`src/rtl/fp8_add_arbiter_if.sv`:
```
// fp8_add_arbiter_if
//   Bundles the request, response and adder-side signals of fp8_add_arbiter.
//   slave  : arbiter side (drives req_ready, rsp_*, add_a/add_b/add_ena, busy)
//   master : environment side (drives req_valid/req_a/req_b, rsp_ready, add_y)
//   Parameters: NREQ requesters (2..8), IDW bits of response index.
interface fp8_add_arbiter_if #(
  parameter int unsigned NREQ = 4,
  parameter int unsigned IDW  = 3
);
  logic [NREQ-1:0]   req_valid;
  logic [NREQ-1:0]   req_ready;
  logic [8*NREQ-1:0] req_a;
  logic [8*NREQ-1:0] req_b;
  logic              rsp_valid;
  logic              rsp_ready;
  logic [7:0]        rsp_data;
  logic [IDW-1:0]    rsp_id;
  logic [7:0]        add_a;
  logic [7:0]        add_b;
  logic              add_ena;
  logic [7:0]        add_y;
  logic              busy;

  modport slave (
    input  req_valid, req_a, req_b, rsp_ready, add_y,
    output req_ready, rsp_valid, rsp_data, rsp_id, add_a, add_b, add_ena, busy
  );

  modport master (
    output req_valid, req_a, req_b, rsp_ready, add_y,
    input  req_ready, rsp_valid, rsp_data, rsp_id, add_a, add_b, add_ena, busy
  );
endinterface

```
`src/rtl/fp8_add_arbiter.sv`:
```
// fp8_add_arbiter
//   Shares one registered FP8 (1-4-3) adder between NREQ requesters.
//   Sequence per operation: IDLE (accept) -> ISSUE (add_ena=1) -> CAPTURE
//   (sample add_y) -> RESP (hold until rsp_ready).
//   Ports:
//     clk, rst   : clock, asynchronous active-high reset
//     bus.slave  : req_valid/req_ready/req_a/req_b request side,
//                  rsp_valid/rsp_ready/rsp_data/rsp_id response side,
//                  add_a/add_b/add_ena/add_y adder side, busy status
//   Configuration macro: FP8_ARB_RR_EN
//     defined   -> round-robin grant using a rotating pointer
//     undefined -> fixed priority, lowest index wins, no pointer register
//   req_ready is the only combinational output; everything else is a flop.
module fp8_add_arbiter #(
  parameter int unsigned NREQ = 4,
  parameter int unsigned IDW  = 3
) (
  input logic               clk,
  input logic               rst,
  fp8_add_arbiter_if.slave  bus
);

  typedef enum logic [1:0] {
    S_IDLE,
    S_ISSUE,
    S_CAPTURE,
    S_RESP
  } state_t;

  state_t         state_q, state_d;
  logic [7:0]     add_a_q, add_a_d;
  logic [7:0]     add_b_q, add_b_d;
  logic           add_ena_q, add_ena_d;
  logic [IDW-1:0] gnt_id_q, gnt_id_d;
  logic           rsp_valid_q, rsp_valid_d;
  logic [7:0]     rsp_data_q, rsp_data_d;
  logic [IDW-1:0] rsp_id_q, rsp_id_d;
  logic           busy_q, busy_d;
`ifdef FP8_ARB_RR_EN
  logic [IDW-1:0] ptr_q, ptr_d;
`endif

  logic            any_valid;
  logic [IDW-1:0]  gnt_idx;
  logic            accept;
  logic [NREQ-1:0] req_ready;

  // Grant selection
  always_comb begin
    any_valid = 1'b0;
    gnt_idx   = '0;
`ifdef FP8_ARB_RR_EN
    // Search starts just above the last winner and wraps around.
    for (int unsigned off = 1; off <= NREQ; off++) begin
      int unsigned idx;
      idx = (32'(ptr_q) + off) % NREQ;
      if (!any_valid && bus.req_valid[idx]) begin
        any_valid = 1'b1;
        gnt_idx   = IDW'(idx);
      end
    end
`else
    for (int unsigned i = 0; i < NREQ; i++) begin
      if (!any_valid && bus.req_valid[i]) begin
        any_valid = 1'b1;
        gnt_idx   = IDW'(i);
      end
    end
`endif
  end

  // Reset is folded in so req_ready reads 0 while rst is held.
  assign accept = (state_q == S_IDLE) && any_valid && !rst;

  always_comb begin
    req_ready = '0;
    if (accept) begin
      req_ready[gnt_idx] = 1'b1;
    end
  end

  // Next-state and registered-output logic
  always_comb begin
    state_d     = state_q;
    add_a_d     = add_a_q;
    add_b_d     = add_b_q;
    add_ena_d   = add_ena_q;
    gnt_id_d    = gnt_id_q;
    rsp_valid_d = rsp_valid_q;
    rsp_data_d  = rsp_data_q;
    rsp_id_d    = rsp_id_q;
    busy_d      = busy_q;
`ifdef FP8_ARB_RR_EN
    ptr_d       = ptr_q;
`endif
    case (state_q)
      S_IDLE: begin
        if (accept) begin
          // The operand flops double as the latched request; they are
          // presented to the adder from the ISSUE cycle onward.
          add_a_d   = bus.req_a[8*gnt_idx +: 8];
          add_b_d   = bus.req_b[8*gnt_idx +: 8];
          add_ena_d = 1'b1;
          gnt_id_d  = gnt_idx;
          busy_d    = 1'b1;
`ifdef FP8_ARB_RR_EN
          ptr_d     = gnt_idx;
`endif
          state_d   = S_ISSUE;
        end
      end
      S_ISSUE: begin
        add_ena_d = 1'b0;
        state_d   = S_CAPTURE;
      end
      S_CAPTURE: begin
        rsp_data_d  = bus.add_y;
        rsp_id_d    = gnt_id_q;
        rsp_valid_d = 1'b1;
        state_d     = S_RESP;
      end
      S_RESP: begin
        if (bus.rsp_ready) begin
          rsp_valid_d = 1'b0;
          busy_d      = 1'b0;
          state_d     = S_IDLE;
        end
      end
      default: begin
        state_d = S_IDLE;
      end
    endcase
  end

  always_ff @(posedge clk or posedge rst) begin
    if (rst) begin
      state_q     <= S_IDLE;
      add_a_q     <= '0;
      add_b_q     <= '0;
      add_ena_q   <= 1'b0;
      gnt_id_q    <= '0;
      rsp_valid_q <= 1'b0;
      rsp_data_q  <= '0;
      rsp_id_q    <= '0;
      busy_q      <= 1'b0;
`ifdef FP8_ARB_RR_EN
      ptr_q       <= IDW'(NREQ - 1);
`endif
    end else begin
      state_q     <= state_d;
      add_a_q     <= add_a_d;
      add_b_q     <= add_b_d;
      add_ena_q   <= add_ena_d;
      gnt_id_q    <= gnt_id_d;
      rsp_valid_q <= rsp_valid_d;
      rsp_data_q  <= rsp_data_d;
      rsp_id_q    <= rsp_id_d;
      busy_q      <= busy_d;
`ifdef FP8_ARB_RR_EN
      ptr_q       <= ptr_d;
`endif
    end
  end

  assign bus.req_ready = req_ready;
  assign bus.add_a     = add_a_q;
  assign bus.add_b     = add_b_q;
  assign bus.add_ena   = add_ena_q;
  assign bus.rsp_valid = rsp_valid_q;
  assign bus.rsp_data  = rsp_data_q;
  assign bus.rsp_id    = rsp_id_q;
  assign bus.busy      = busy_q;

endmodule

```
`src/flat_wrapper.sv`:
```
// flat-port wrapper written by rule: the top's interface ports become plain ports
module fp8_add_arbiter_flat 
#(
  parameter int unsigned NREQ = 4,
  parameter int unsigned IDW  = 3
)
  (clk, rst, bus_req_valid, bus_req_a, bus_req_b, bus_rsp_ready, bus_add_y, bus_req_ready, bus_rsp_valid, bus_rsp_data, bus_rsp_id, bus_add_a, bus_add_b, bus_add_ena, bus_busy);
  fp8_add_arbiter_if #(.NREQ(NREQ), .IDW(IDW)) bus_i ();
  input logic clk;
  input logic rst;
  input wire logic [$bits(bus_i.req_valid)-1:0] bus_req_valid;
  input wire logic [$bits(bus_i.req_a)-1:0] bus_req_a;
  input wire logic [$bits(bus_i.req_b)-1:0] bus_req_b;
  input wire logic [$bits(bus_i.rsp_ready)-1:0] bus_rsp_ready;
  input wire logic [$bits(bus_i.add_y)-1:0] bus_add_y;
  output wire logic [$bits(bus_i.req_ready)-1:0] bus_req_ready;
  output wire logic [$bits(bus_i.rsp_valid)-1:0] bus_rsp_valid;
  output wire logic [$bits(bus_i.rsp_data)-1:0] bus_rsp_data;
  output wire logic [$bits(bus_i.rsp_id)-1:0] bus_rsp_id;
  output wire logic [$bits(bus_i.add_a)-1:0] bus_add_a;
  output wire logic [$bits(bus_i.add_b)-1:0] bus_add_b;
  output wire logic [$bits(bus_i.add_ena)-1:0] bus_add_ena;
  output wire logic [$bits(bus_i.busy)-1:0] bus_busy;
  assign bus_i.req_valid = bus_req_valid;
  assign bus_i.req_a = bus_req_a;
  assign bus_i.req_b = bus_req_b;
  assign bus_i.rsp_ready = bus_rsp_ready;
  assign bus_i.add_y = bus_add_y;
  assign bus_req_ready = bus_i.req_ready;
  assign bus_rsp_valid = bus_i.rsp_valid;
  assign bus_rsp_data = bus_i.rsp_data;
  assign bus_rsp_id = bus_i.rsp_id;
  assign bus_add_a = bus_i.add_a;
  assign bus_add_b = bus_i.add_b;
  assign bus_add_ena = bus_i.add_ena;
  assign bus_busy = bus_i.busy;
  fp8_add_arbiter #(.NREQ(NREQ), .IDW(IDW)) u_core (.clk(clk), .rst(rst), .bus(bus_i));
endmodule
```
`config.mk`:
```
export PLATFORM = asap7
export DESIGN_NAME = fp8_add_arbiter_flat
export DESIGN_NICKNAME = d
export VERILOG_FILES = /design/src/rtl/fp8_add_arbiter_if.sv /design/src/rtl/fp8_add_arbiter.sv /design/src/flat_wrapper.sv
export SDC_FILE = /design/constraint.sdc
export NUM_CORES = 1
export LEC_CHECK = 0
export BUFFER_PORTS_ARGS = -buffer_cell BUFx2_ASAP7_75t_R
export CORE_ASPECT_RATIO = 1.5
export CORE_MARGIN = 1
export CORE_UTILIZATION = 49
export CORNER = BC
export CTS_BUF_LIST = BUFx8_ASAP7_75t_R
export CTS_CLUSTER_DIAMETER = 15
export CTS_CLUSTER_SIZE = 40
export DETAILED_ROUTE_END_ITERATION = 12
export GPL_TIMING_DRIVEN = 0
export PLACE_DENSITY_LB_ADDON = 0.08
export SLEW_MARGIN = 20
export SYNTH_ARGS = -nofsm -noshare
export SYNTH_HDL_FRONTEND = slang
export SYNTH_SLANG_ARGS = --single-unit
export TNS_END_PERCENT = 30
```
`constraint.sdc`:
```
# times in ps, capacitances in fF
create_clock -name clk -period 280 [get_ports clk]
set_input_delay 14 -clock clk [delete_from_list [all_inputs] [get_ports clk]]
set_output_delay 14 -clock clk [all_outputs]
set_load 2 [all_outputs]
```
`asap7_excerpts/config.mk`:
```
# Excerpt of asap7/config.mk
# A value set with ?= is a default, which the design's own settings replace.
export DONT_USE_CELLS          = *x1p*_ASAP7* *xp*_ASAP7*
export DONT_USE_CELLS          += SDF* ICG*
export IO_PLACER_H             ?= M4
export IO_PLACER_V             ?= M5
export MIN_ROUTING_LAYER       ?= M2
export MIN_CLK_ROUTING_LAYER   ?= M4
export MAX_ROUTING_LAYER       ?= M7
```
`asap7_excerpts/tech.lef`:
```
# Excerpt of asap7/lef/asap7_tech_1x_201209.lef
LAYER M2
  TYPE ROUTING ;
  DIRECTION HORIZONTAL ;
  WIDTH 0.018 ;
  PITCH 0.045 0.036 ;
END M2
LAYER M3
  TYPE ROUTING ;
  DIRECTION VERTICAL ;
  PITCH 0.036 ;
  WIDTH 0.018 ;
END M3
LAYER M4
  TYPE ROUTING ;
  DIRECTION HORIZONTAL ;
  PITCH 0.048 ;
  WIDTH 0.024 ;
END M4
LAYER M5
  TYPE ROUTING ;
  DIRECTION VERTICAL ;
  PITCH 0.048 ;
  WIDTH 0.024 ;
END M5
LAYER M6
  TYPE ROUTING ;
  DIRECTION HORIZONTAL ;
  PITCH 0.064 ;
  WIDTH 0.032 ;
END M6
LAYER M7
  TYPE ROUTING ;
  DIRECTION VERTICAL ;
  PITCH 0.064 ;
  WIDTH 0.032 ;
  TYPE ROUTING ;
  DIRECTION VERTICAL ;
END M7
# Excerpt of asap7/lef/asap7sc7p5t_28_R_1x_220121a.lef
SITE asap7sc7p5t
  CLASS CORE ;
  SIZE 0.054 BY 0.270 ;
END asap7sc7p5t
```
`asap7_excerpts/setRC.tcl`:
```
# Excerpt of asap7/setRC.tcl
# kohm/um and fF/um, for estimates until the routed wires are extracted.
set_layer_rc -layer M2 -resistance 4.62311E-02 -capacitance 1.84542E-01
set_layer_rc -layer M3 -resistance 3.63251E-02 -capacitance 1.53955E-01
set_layer_rc -layer M4 -resistance 2.03083E-02 -capacitance 1.89434E-01
set_layer_rc -layer M5 -resistance 1.93005E-02 -capacitance 1.71593E-01
set_layer_rc -layer M6 -resistance 1.18619E-02 -capacitance 1.76146E-01
set_layer_rc -layer M7 -resistance 1.25311E-02 -capacitance 1.47030E-01
set_wire_rc -signal -resistance 3.23151E-02 -capacitance 1.73323E-01
set_wire_rc -clock -resistance 5.13971E-02 -capacitance 1.44549E-01
```
`asap7_excerpts/cells.lib`:
```
/* Parts of the Liberty data used for synthesis and timing (excerpt, values as in the source).
   Cells: for some kinds of gate, the type with the most total area after synthesis of the first
   run. Some cells of the worst setup path after layout of the first run are included. Some of that
   path's arcs have their delay table, with only the index points near the path's slews and loads.
   Further tables are examples, with their first few index points only. Units and nominal
   conditions, the same in each file, are given once. Other cells, attributes and tables are
   omitted. */
/* asap7/lib/NLDM/asap7sc7p5t_AO_RVT_FF_nldm_211120.lib.gz */
library (asap7sc7p5t_AO_RVT_FF_nldm_211120) {
  delay_model : table_lookup;
  capacitive_load_unit (1,ff);
  leakage_power_unit : "1pW";
  time_unit : "1ps";
  voltage_unit : "1V";
  input_threshold_pct_fall : 50;
  input_threshold_pct_rise : 50;
  nom_temperature : 0;
  nom_voltage : 0.77;
  output_threshold_pct_fall : 50;
  output_threshold_pct_rise : 50;
  slew_lower_threshold_pct_fall : 10;
  slew_lower_threshold_pct_rise : 10;
  slew_upper_threshold_pct_fall : 90;
  slew_upper_threshold_pct_rise : 90;
  operating_conditions (PVT_0P77V_0C) {
    process : 1;
    temperature : 0;
    voltage : 0.77;
  }
  cell (AOI22x1_ASAP7_75t_R) {
    area : 0.1458;
    leakage_power () {
      value : 122.703;
    }
    pin (Y) {
      direction : output;
      function : "(!A1 * !B1) + (!A1 * !B2) + (!A2 * !B1) + (!A2 * !B2)";
    }
    pin (A1) {
      direction : input;
      capacitance : 1.19891;
    }
    pin (A2) {
      direction : input;
      capacitance : 1.33496;
    }
    pin (B1) {
      direction : input;
      capacitance : 1.10319;
    }
    pin (B2) {
      direction : input;
      capacitance : 1.24856;
    }
  }
}
/* asap7/lib/NLDM/asap7sc7p5t_INVBUF_RVT_FF_nldm_220122.lib.gz */
library (asap7sc7p5t_INVBUF_RVT_FF_nldm_211120) {
  lu_table_template (delay_template_7x7_x1) {
    variable_1 : input_net_transition;
    variable_2 : total_output_net_capacitance;
  }
  cell (BUFx2_ASAP7_75t_R) {
    area : 0.0729;
    pin (Y) {
      direction : output;
      function : "A";
      timing () {
        related_pin : "A";
        timing_sense : positive_unate;
        timing_type : combinational;
        cell_rise (delay_template_7x7_x1) {
          index_1 ("5, 10, 20, 40");
          index_2 ("1.44, 2.88, 5.76, 11.52, 23.04");
          values ( \
            "12.833, 15.1458, 19.2469, 27.0069, 42.2618", \
            "14.375, 16.6819, 20.7855, 28.5441, 43.7948", \
            "17.1077, 19.4002, 23.4934, 31.2509, 46.5124", \
            "20.8177, 23.184, 27.2907, 35.1222, 50.3904" \
          );
        }
        cell_fall (delay_template_7x7_x1) {
          index_1 ("5, 10");
          index_2 ("1.44, 2.88, 5.76");
          values ( \
            "13.3951, 15.6055, 19.421", \
            "15.033, 17.2451, 21.0313" \
          );
        }
      }
    }
    pin (A) {
      direction : input;
      capacitance : 0.577042;
    }
  }
  cell (INVx1_ASAP7_75t_R) {
    area : 0.04374;
    pin (Y) {
      direction : output;
      function : "!A";
      timing () {
        related_pin : "A";
        timing_sense : negative_unate;
        timing_type : combinational;
        cell_rise (delay_template_7x7_x1) {
          index_1 ("5, 10, 20");
          index_2 ("11.52, 23.04, 46.08");
          values ( \
            "33.611, 63.8098, 124.057", \
            "35.2695, 65.3812, 125.717", \
            "38.7117, 68.7532, 129.057" \
          );
        }
      }
    }
    pin (A) {
      direction : input;
      capacitance : 0.683716;
    }
  }
}
/* asap7/lib/NLDM/asap7sc7p5t_OA_RVT_FF_nldm_211120.lib.gz */
library (asap7sc7p5t_OA_RVT_FF_nldm_211120) {
  cell (OA21x2_ASAP7_75t_R) {
    area : 0.10206;
    leakage_power () {
      value : 118.393;
    }
    pin (Y) {
      direction : output;
      function : "(A1 * B) + (A2 * B)";
    }
    pin (A1) {
      direction : input;
      capacitance : 0.618357;
    }
    pin (A2) {
      direction : input;
      capacitance : 0.64849;
    }
    pin (B) {
      direction : input;
      capacitance : 0.636321;
    }
  }
}
/* asap7/lib/NLDM/asap7sc7p5t_SIMPLE_RVT_FF_nldm_211120.lib.gz */
library (asap7sc7p5t_SIMPLE_RVT_FF_nldm_250407) {
  lu_table_template (delay_template_7x7) {
    variable_1 : input_net_transition;
    variable_2 : total_output_net_capacitance;
  }
  cell (AND3x1_ASAP7_75t_R) {
    area : 0.08748;
    pin (Y) {
      direction : output;
      function : "(A * B * C)";
      timing () {
        related_pin : "B";
        timing_sense : positive_unate;
        timing_type : combinational;
        cell_rise (delay_template_7x7) {
          index_1 ("20, 40, 80");
          index_2 ("0.72, 1.44");
          values ( \
            "19.5793, 22.1907", \
            "22.2795, 24.9614", \
            "26.2325, 28.9676" \
          );
        }
      }
    }
    pin (A) {
      direction : input;
      capacitance : 0.653322;
    }
    pin (B) {
      direction : input;
      capacitance : 0.612447;
    }
    pin (C) {
      direction : input;
      capacitance : 0.645417;
    }
  }
  cell (AND4x2_ASAP7_75t_R) {
    area : 0.11664;
    pin (Y) {
      direction : output;
      function : "(A * B * C * D)";
      timing () {
        related_pin : "C";
        timing_sense : positive_unate;
        timing_type : combinational;
        cell_rise (delay_template_7x7) {
          index_1 ("160, 320");
          index_2 ("2.88, 5.76");
          values ( \
            "44.787, 50.3954", \
            "54.4838, 60.4592" \
          );
        }
      }
    }
    pin (A) {
      direction : input;
      capacitance : 0.656848;
    }
    pin (B) {
      direction : input;
      capacitance : 0.613642;
    }
    pin (C) {
      direction : input;
      capacitance : 0.611367;
    }
    pin (D) {
      direction : input;
      capacitance : 0.629098;
    }
  }
}
/* asap7/lib/NLDM/asap7sc7p5t_SEQ_RVT_FF_nldm_220123.lib */
library (asap7sc7p5t_SEQ_RVT_FF_nldm_220123) {
  power_lut_template (passive_power_template_7x1) {
    variable_1 : input_transition_time;
  }
  cell (DFFASRHQNx1_ASAP7_75t_R) {
    area : 0.37908;
    leakage_power () {
      value : 190.671;
    }
    pin (QN) {
      direction : output;
      function : "IQN";
    }
    pin (CLK) {
      direction : input;
      capacitance : 0.503152;
      internal_power () {
        when : "(!D * !RESETN * !SETN * !QN)";
        rise_power (passive_power_template_7x1) {
          index_1 ("5, 10, 20");
          values ( \
            "0.3345, 0.32966, 0.324972" \
          );
        }
      }
    }
    pin (D) {
      direction : input;
      capacitance : 0.623429;
    }
    pin (RESETN) {
      direction : input;
      capacitance : 0.802909;
    }
    pin (SETN) {
      direction : input;
      capacitance : 1.16446;
    }
    ff (IQN,IQNN) {
      clear : "!SETN";
      clocked_on : "CLK";
      next_state : "!D";
      preset : "!RESETN";
    }
  }
}
```
======== Yosys cells after proc, flatten, opt, wreduce, memory -nomap -nowiden ========
Cells that the tools add are included.
operators by class
  magnitude comparators ................... 2
  shift-type cells ........................ 2
  multiplexer cells ....................... 18
  reduce and logical (&&, ||, !) cells .... 19
  eq/ne operators ......................... 5
operators with widths
  kind                                                                count
  indexed part select 32 x 6 -> 8 bit                                 2
  2-to-1 mux 1 bit                                                    8
  2-to-1 mux 2 bit                                                    4
  case mux 2 bit (4 select lines)                                     1
  AND reduction 2 bit                                                 4
  logical AND 1 bit                                                   6
  case mux 1 bit (2 select lines)                                     3
  nonzero test 2 bit                                                  3
  == test 2 bit (second input constant)                               2
  logical NOT 1 bit                                                   4
  2-to-1 mux 4 bit                                                    1
  less-than comparator 2 x 3 -> 1 bit (second input constant)         1
  AND reduction 3 bit                                                 1
  demux 1 bit (select 2 bit)                                          1
  == test 2 x 1 -> 1 bit (second input constant)                      1
  greater-or-equal comparator 2 x 1 -> 1 bit (second input constant)  1
  logical NOT 2 bit                                                   1
  != test 2 x 1 -> 1 bit (second input constant)                      1
  != test 2 bit (second input constant)                               1
word-level totals
  register bits after elaboration ......... 35
  input bits .............................. 79

======== Logic depth before layout (Yosys ltp) ========
Gate-level depths: netlist of the first run.
  word-level depth ........................ 15
  mapped depth ............................ 7
  gate-level depth less buffers ........... 4

======== Worst setup path after synthesis of the first run ========
No wires, ideal clock.
  path type ............................... in2reg
  start point ............................. input rst
  end point ............................... register u_core.add_a_q[2], in the netlist u_core.bus.add_a[2]
  setup slack ............................. 75.5 ps
  data arrival time ....................... 189.8 ps
  stages .................................. 5
  buffers on the path ..................... 1
  path through ............................ INVx1 -> AND4x2 -> BUFx3 -> AND3x1 -> AO22x2
between the ends
  longest elaborated chain between the ends .. 3
RTL lines
  item                           line                    source
  start: declaration             flat_wrapper.sv:10      input logic rst;
  logical NOT 1 bit              fp8_add_arbiter.sv:73   assign accept = (state_q == S_IDLE) && any_valid && !rst;
  logical AND 1 bit              fp8_add_arbiter.sv:73
  AND reduction 2 bit (no line)  -
  end signal: assignment         fp8_add_arbiter.sv:138  add_a_q <= '0;
  end signal: assignment         fp8_add_arbiter.sv:151  add_a_q <= add_a_d;
  end: declaration               fp8_add_arbiter.sv:31   logic [7:0] add_a_q, add_a_d;
Every way passes these cells.
A chain may end at the register's enable or synchronous reset.

======== Worst setup path in the final report of the first run ========
  start point ............................. input rst
  end point ............................... output bus_req_ready[3]
between the ends
  longest elaborated chain between the ends .. 3
RTL lines
  item               line                   source
  logical NOT 1 bit  fp8_add_arbiter.sv:73
  logical AND 1 bit  fp8_add_arbiter.sv:73
  2-to-1 mux 4 bit   fp8_add_arbiter.sv:77  if (accept) begin
  end: declaration   flat_wrapper.sv:16     output wire logic [$bits(bus_i.req_ready)-1:0] bus_req_ready;
Every way passes these cells.

======== Cells and area after synthesis of the first run, for the excerpt's cell types ========
instances and area
  cell                           count  total area (um2)
  DFFASRHQNx1                    33     12.510
  AOI22x1                        14     2.041
  OA21x2                         19     1.939
  INVx1                          42     1.837
  AND3x1                         11     0.962
  BUFx2                          8      0.583
  AND4x2                         1      0.117
  types not in the excerpt (20)  103    10.527
  total                          231    30.516

======== Worst setup path after layout of the first run, arc by arc ========
With extracted wires. A load is pins plus wire; the timer also models wire resistance, so a delay can differ from the table's value at that load.
launch
  path type ............................... in2out
  input arrival ........................... 14.0 ps
arc by arc
  cell    arc     edges         input wire delay (ps)  input slew (ps)  output load (fF)  arc delay (ps)  arrival at the output (ps)
  BUFx2   A -> Y  fall -> fall  0.0                    0.1              0.71              10.7            24.7
  INVx1   A -> Y  fall -> rise  0.0                    5.1              32.23             83.6            108.4
  AND4x2  C -> Y  rise -> rise  11.7                   208.6            4.65              51.1            171.2
  BUFx2   A -> Y  rise -> rise  0.3                    25.4             8.52              27.8            199.2
  AND3x1  B -> Y  rise -> rise  0.8                    29.9             0.84              21.3            221.3
  BUFx2   A -> Y  rise -> rise  0.1                    10.1             2.29              15.6            237.0
end of the path
  data arrival time ....................... 237.3 ps
  required time ........................... 266.0 ps
  setup slack ............................. 28.7 ps

==> results.md, run 1 <==
Routing:
- The detailed router finished its first iteration with 8 violations.
- Detailed routing placed a total of 91 um of wire on M4.
- The ratio of routed vias to standard cells is 5.81.
- The number of optimization iterations in the first detailed-route pass is 2.
- The post-detailed-routing wire length is 731 um.
- The post-route antenna net violation count is 0.
- The M3 layer wire length in the routed design is 353 um.
- The detailed router placed 2709 vias in this run.
- In the routed design, unresolved DRC markers number 0.
- After detailed routing, the average wire length per cell comes to 1.57 um.
- The wire length on M2 is 214 um.

Worst hold path:
- Counting instances, the worst hold path has a depth of 4.
- The path type of the worst min-delay path is in2reg.

Die:
- The initialized floorplan defines 35 standard-cell rows.
- The die covers 98.5 um^2.
- The die width is 8.44 um.
- The core box area is 60.2 um^2.
- The I/O pin count is 113.
- For this configuration, the core starts out at a cell density of 50.7%.
- Measured along the y axis, the die boundary spans 11.7 um.

Global routing:
- The first global-routing pass estimated 1.19 mm of wire.
- The number of global-route vias before repair is 2806.
- The largest net degree at the start of global routing is 36.
- For this run the aggregate overflow at the end of global routing stands at 0.
- Global routing used 9.54% of the available tracks across all layers.

Synthesis:
- The share of the Yosys chip area taken by registers is 41.0%.
- After synthesis the netlist holds a flip-flop and latch count of 33.
- The yosys synthesis warning count is 1.
- The number of different library cells used by synthesis comes to 27.
- A synthesized cell averages 0.132 um^2.
- The synthesized netlist devotes 18.6% of its cell area to simple gates.
- The cell area that synthesis handed to floorplanning was 30.5 um^2.
- The cell count after synthesis came out at 231.
- The share of the synthesized area in compound gates (AO/OA/AOI/OAI) is 28.6%.
- After Yosys synthesis, full adders, half adders and majority gates account for 0% of the synthesized area.
- The xor-xnor portion of the synthesized cell area is 0%.
- The largest family of logic cells by synthesized area is compound AO/OA/AOI/OAI gates.

Timing:
- The upper clock frequency limit is 3980 MHz.
- The worst clock skew on the final layout is 1.43 ps.
- The post-route clock period utilization is 89.8%.
- Headroom to the max-slew limit came out at 34.8%.
- The max-slew violation count came to 0.
- The final worst-path setup slack is 28.7 ps.
- For the pin with the worst max-slew slack, the measured transition is 209 ps.
- Setup repair after global routing left no endpoint under its margin.
- The final hold violation count came to 0.
- The smallest clock period supported by the final layout is computed as 251 ps.
- Setup violations remaining at the end of the flow were counted as 0.
- The final setup TNS is 0 ps.

Cells and area:
- The synthesis-to-finish area growth is 45.0%.
- The area of all sequential standard cells is 12.5 um^2.
- After filler insertion, the fill cell instance count of the layout stands at 371.
- In the layout the commonest cells are 134 x BUFx2_ASAP7_75t_R, 43 x INVx1_ASAP7_75t_R, 33 x DFFASRHQNx1_ASAP7_75t_R, 33 x TIEHIx1_ASAP7_75t_R, 22 x AO21x1_ASAP7_75t_R.
- Summing all multi-input logic gate instances after layout gives 14.4 um^2.
- The most frequent standard cell in the layout excluding fill and tap cells is BUFx2_ASAP7_75t_R.
- The final net count is 475.
- 0 antenna diodes ended up in the layout.
- The finished layout holds 466 standard cells, fillers aside.
- The layout cell share with drive strength beyond 1 is 52.8%.

Power and ir drop:
- VDD sags by at most 4.50 mV.
- The power per unit of standard cell area is 22600 nW/um^2.
- The leakage power summed over all cells is 23.0 nW.

Critical path:
- The peak fanout along the critical path is 35.
- The data arrival time of the worst path is 237 ps.
- The endpoint kind of the worst setup timing path is a primary output.
- The critical path in this run is classified as in2out.
- STA puts the critical path data required time at 266 ps.
- The worst setup path is launched from a primary input.
- For the worst flop-to-flop path, the logic depth is 4.

Flow run:
- The tool flagged a number of max-cap violations equal to 0.

CTS:
- The H-tree depth is 2.
- TritonCTS built the clock tree.
- The total clock sinks is 33.
- No sink is reached through more buffers than the 2 on the longest clock path.
- Clock tree synthesis selected as its root buffer the cell BUFx8_ASAP7_75t_R.
- Clock-pin slew was measured on the worst setup and hold paths at 10 ps.
- The worst-skew pair later-pin latency is 35 ps.
- The total CTS buffers is 5.

Status:
- The run finished with clean final reports.

Placed design:
- The port buffer count is 110.
- The final HPWL from detailed placement is 606 um.
- The congestion estimate from routability-driven global placement came to 0.543.
- The pre-CTS setup slack is 32.7 ps.
- The post-placement cell count is 443.
-- logic make-up (layout without fill, tap and decap cells) --
family / count (synthesis) / count (layout)
other: 2 / 34
AOI/OAI and AO/OA: 75 / 75
buffers and inverters: 59 / 192
DFF: 33 / 33
and+or+nand+nor: 62 / 62
-- layer usage --
| metal | part of all wire (%) | vias up | track usage, % |
|---|---|---|---|
| M1 | - | 1079 | - |
| M2 | 29 | 1370 | 16.8 |
| M3 | 48 | 194 | 19.4 |
| M4 | 12 | 66 | 4.83 |
| M5 | 9.8 | 0 | 6.04 |
| M6 | 0 | 0 | 0 |
| M7 | 0 | - | 0 |
-- cell type report --
| type | count | share of cell area [%] |
|---|---|---|
| plain buffers | 15 | 3.49 |
| well taps | 70 | 4.61 |
| inverters | 44 | 4.45 |
| tie cells | 34 | 3.36 |
| clock inverters | 1 | 0.0989 |
| multi-input cells | 137 | 32.6 |
| clock buffers | 6 | 2.37 |
| repair buffers | 126 | 20.8 |
| flip-flops and latches | 33 | 28.3 |
-- state kept, by name, indices dropped and copies added (netlist names) --
register,cells
u_core.gnt_id_q,2
u_core.bus.add_b,8
u_core.bus.add_ena,1
u_core.bus.rsp_id,2
u_core.bus.rsp_valid,1
u_core.bus.add_a,8
u_core.bus.rsp_data,8
u_core.bus.busy,1
u_core.state_q,2
-- worst max-delay path, stage by stage --
cell	delay, ps
BUFx2_ASAP7_75t_R	11
INVx1_ASAP7_75t_R	84
AND4x2_ASAP7_75t_R	51
BUFx2_ASAP7_75t_R	28
AND3x1_ASAP7_75t_R	21
BUFx2_ASAP7_75t_R	16
-- final timing paths --
path / endpoint / slack [ps] / from
max: bus_req_ready[3] / 29 / rst
min: u_core.bus.add_b[3] / 5 / bus_req_b[3]
max reg2reg: u_core.bus.add_b[0] / 108 / u_core.state_q[1]
min reg2reg: u_core.bus.add_b[2] / 39 / u_core.bus.add_b[2]
max in group asynchronous: u_core.state_q[1] / 216 / rst
min in group asynchronous: u_core.bus.rsp_data[0] / 30 / rst
-- metrics by stage --
stage	util (%)	total power [mW]	hold slack, ps	instance area (um^2)
3_5_place_dp	69.7	0.844	30.6	42.0
5_1_grt	73.5	1.03	4.82	44.2
3_3_place_gp	69.7	0.838	30.3	42.0
6_report	73.5	0.999	4.75	44.2
2_1_floorplan	-	0.697	16.9	31.9
4_1_cts	73.5	1.01	4.27	44.2
-- cells in the mapped netlist, drive strengths merged --
cell type  count  area [um^2]
AND2          18         1.57
AND3          12         1.06
AND4           1        0.117
AO21          22         1.92
AO22           9         1.31
AOI21          1        0.117
AOI22         14         2.04
BUF           15         1.55
DFFASRHQN     33         12.5
INV           44         1.97
NAND2          6        0.583
NOR2           3        0.262
OA21          19         1.94
OA211          2        0.233
OA22           8         1.17
OR2            1       0.0875
OR3           11        0.962
OR4           10         1.02
TIEHI          1       0.0437
TIELO          1       0.0437
-- repair_timing --
item,CTS,global route
hold endpoints to repair,17,0
resized for setup,0,0
setup buffers,0,0
hold buffers,16,0
-- report_power, final --
| group | leakage, nW | internal, mW | total [mW] | switching [mW] |
|---|---|---|---|---|
| clock network | 0.930 | 0.0974 | 0.156 | 0.0583 |
| logic | 18.1 | 0.253 | 0.486 | 0.234 |
| registers | 3.92 | 0.310 | 0.357 | 0.0469 |
| total | 23.0 | 0.660 | 0.999 | 0.339 |
No activity file was read; power rests on OpenSTA's default activity.
==> run 2, diff against run 1 <==
- REMOVE_ABC_BUFFERS: unset -> 1
==> run 2 against run 1 <==
Sequential power grew 2%. First-iteration DRC count grew to 3.8 times the previous value. Via count shrank 2.1%. Die area is the same. Final cell count shrank 2.8%. Critical endpoint is now bus_req_ready[2]. Largest cell class unchanged. Largest power group unchanged.
==> results.md, run 2 (synthesis gave the netlist of run 1 again) <==
Timing:
- The worst clock skew on the final layout is 1.49 ps.
- For the pin with the worst max-slew slack, the measured transition is 211 ps.
- The upper clock frequency limit is 3970 MHz.
- The count of final setup violators is 0.
- The post-route clock period utilization is 89.9%.
- The shortest period the worst path allows is 252 ps.
- Setup repair after global routing left no endpoint under its margin.
- The max-slew violation count was 0.
- The tightest slew margin relative to the limit is 34.2%.
- After layout, the worst setup slack is 28.3 ps.
- After routing, the total negative slack on setup checks comes to 0 ps.
- The final hold violation count is 0.

CTS:
- The worst-skew pair later-pin latency is 35 ps.
- The H-tree generated during clock tree synthesis spans 2 levels.
- The root buffer cell chosen for the clock tree is BUFx8_ASAP7_75t_R.
- The post-CTS repair timing setup buffer count is 0.
- Hold repair after CTS inserted 16 buffers.
- The longest clock path from root to sink contains 2 buffers.
- The clock net in this run drives a total of 33 sinks.
- TritonCTS created 5 clock buffers.
- The clock slew at the register clock pins of the worst setup and hold paths is 11 ps.
- The number of cells upsized or downsized after cts is 0.
- The clock tree from TritonCTS is done.

Routing:
- The average wire per standard cell is 1.63 um.
- The post-detailed-routing wire length is 740 um.
- For this run, the detailed router's first-pass iteration total came to 4.
- The number of DRC markers in iteration 0 is 30.
- The ratio of routed vias to standard cells is 5.85.
- The residual DRC count is 0.
- The via count of the routed design is 2651.
- Once detail routing completed, the nets flagged for antenna violations numbered 0.

Cells and area:
- The final net count is 461.
- The layout cell share with drive strength beyond 1 is 51.2%.
- The synthesis-to-finish area growth is 40.4%.
- The number of diodes added for antenna fixing is 0.
- The number of filler cells placed in the layout is 358.
- The most frequent standard cell in the layout excluding fill and tap cells is BUFx2_ASAP7_75t_R.
- The filler-free cell count of the finished design is 453.
- In the layout the commonest cells are 127 x BUFx2_ASAP7_75t_R, 43 x INVx1_ASAP7_75t_R, 33 x DFFASRHQNx1_ASAP7_75t_R, 33 x TIEHIx1_ASAP7_75t_R, 22 x AO21x1_ASAP7_75t_R.

Global routing:
- Entering global routing, the biggest net connects 36 pins.
- The overall fraction of global-route tracks in use is 9.66%.
- The remaining global-route overflow is 0.
- The wire length of the first global-routing pass is 1.18 mm.
- The number of global-route vias before repair came to 2710.

Critical path:
- STA classifies the critical path endpoint as a primary output.
- The highest-delay cell along the critical path is INVx1_ASAP7_75t_R.
- Across all register-to-register paths, the minimum setup slack is 76 ps.
- In this run the critical register-to-register path is captured at u_core.bus.add_a[3].
- The critical path startpoint is rst.
- The count of buffer and inverter cells on the critical path is 3.
- The number of cells on the worst reg-to-reg path is 3.
- The worst setup path endpoint is bus_req_ready[2].
- The cell family contributing the most delay on the critical path is buffers and inverters.
- The type of element launching the critical path is a primary input.
- At the worst endpoint, the required time is 266 ps.
- The peak fanout along the critical path is 35.
- The category of the most critical setup path is in2out.
- The data arrival time of the worst path is 238 ps.
- Counting buffers and inverters, the worst setup path is 5 cells deep.
- The most numerous cell on the critical path is BUFx2_ASAP7_75t_R.
- The source of the worst register-to-register timing path is u_core.state_q[0].
- The highest cell delay on the worst timing path is 85 ps.
- Traced cell by cell, the critical path runs through BUFx2, INVx1, AND4x2, AND3x1, BUFx2.

Die:
- The core box area is 60.2 um^2.
- The floorplan has 35 rows.
- The floorplan step defined a die boundary enclosing 98.5 um^2.
- 113 I/O pins were placed.
- The die width is 8.44 um.
- The starting density of the core is 50.7%.
- The die is 11.7 um tall.

Power and ir drop:
- The part of the power in combinational logic is 46.5%.
- Dividing total power by cell area gives a power density of 23000 nW/um^2.
- The leakage power summed over all cells is 21.5 nW.
- Summed over all nets, the switching power comes to 0.338 mW.
- Net switching is 34.3% of the power.
- The clock network is responsible for 16.6% of the overall power.
- The internal power of the cells totals 0.649 mW.
- The proportion of power drawn by flip-flops and latches is 36.9%.
- IR analysis of the VDD net gives a maximum drop of 5.76 mV.

Placed design:
- The pre-CTS setup slack is 26.7 ps.
- The port buffer count is 111.
- The post-placement cell count is 429.
- Detailed placement finished with a half-perimeter wire length of 562 um.
- The congestion estimate from routability-driven global placement came to 0.542.

Worst hold path:
- The path type of the worst min-delay path is in2reg.

Status:
- The run finished with clean final reports.

Flow run:
- The number of maximum-capacitance constraint violations is 0.
-- run 2: cell types whose count changed in the layout (fill, tap and decap cells not counted) --
cell,delta
BUFx3_ASAP7_75t_R,-3
BUFx2_ASAP7_75t_R,-7
INVx3_ASAP7_75t_R,+1
BUFx6f_ASAP7_75t_R,-3
BUFx12f_ASAP7_75t_R,-1
-- run 2: cell type report --
cell class / instances / area [um^2] / area share, %
Tie cell: 34 / 1.49 / 3.47
Tap cell: 70 / 2.04 / 4.77
Multi-Input combinational cell: 137 / 14.4 / 33.6
Inverter: 44 / 1.97 / 4.59
Clock inverter: 2 / 0.117 / 0.272
Timing Repair Buffer: 127 / 9.26 / 21.6
Clock buffer: 6 / 1.05 / 2.45
Sequential cell: 33 / 12.5 / 29.2
-- run 2: per-stage QoR --
step	utilization (%)	hold slack (ps)	area, um^2	power [mW]
floorplan	-	17.0	30.4	0.677
global placement	67.3	30.1	40.5	0.820
detailed placement	67.3	30.5	40.5	0.825
CTS	71.1	3.53	42.8	0.993
global route	71.1	3.80	42.8	1.02
finish	71.1	3.88	42.8	0.987
-- run 2: power by group through the flow --
stage	logic (mW)	registers [mW]	clock network, mW
global placement	0.453	0.367	0
finish	0.459	0.364	0.164
CTS	0.463	0.365	0.165
detailed placement	0.457	0.369	0
floorplan	0.316	0.361	0
global route	0.481	0.369	0.171
-- run 2: how the worst min path moves through the flow --
stage                              from                   to  depth (start not counted)
final                      bus_req_a[7]  u_core.bus.add_a[7]                          4
after CTS                  bus_req_a[6]  u_core.bus.add_a[6]                          4
after detailed placement  bus_req_a[15]  u_core.bus.add_a[7]                          3
after floorplan           bus_req_a[13]  u_core.bus.add_a[5]                          2
after global placement    bus_req_a[15]  u_core.bus.add_a[7]                          3
after global routing       bus_req_a[7]  u_core.bus.add_a[7]                          4
-- run 2: routing by layer --
layer	wire length (um)	vias up	track usage, %
M1	-	1052	-
M2	222	1348	16.8
M3	353	180	19.3
M4	76	71	4.48
M5	89	0	7.25
M6	0	0	0
M7	0	-	0
-- run 2: tightest hold or removal path: cells and delay by family --
family / cells / cell delay, ps
buffers and inverters: 2 / 15
AOI/OAI and AO/OA: 2 / 22
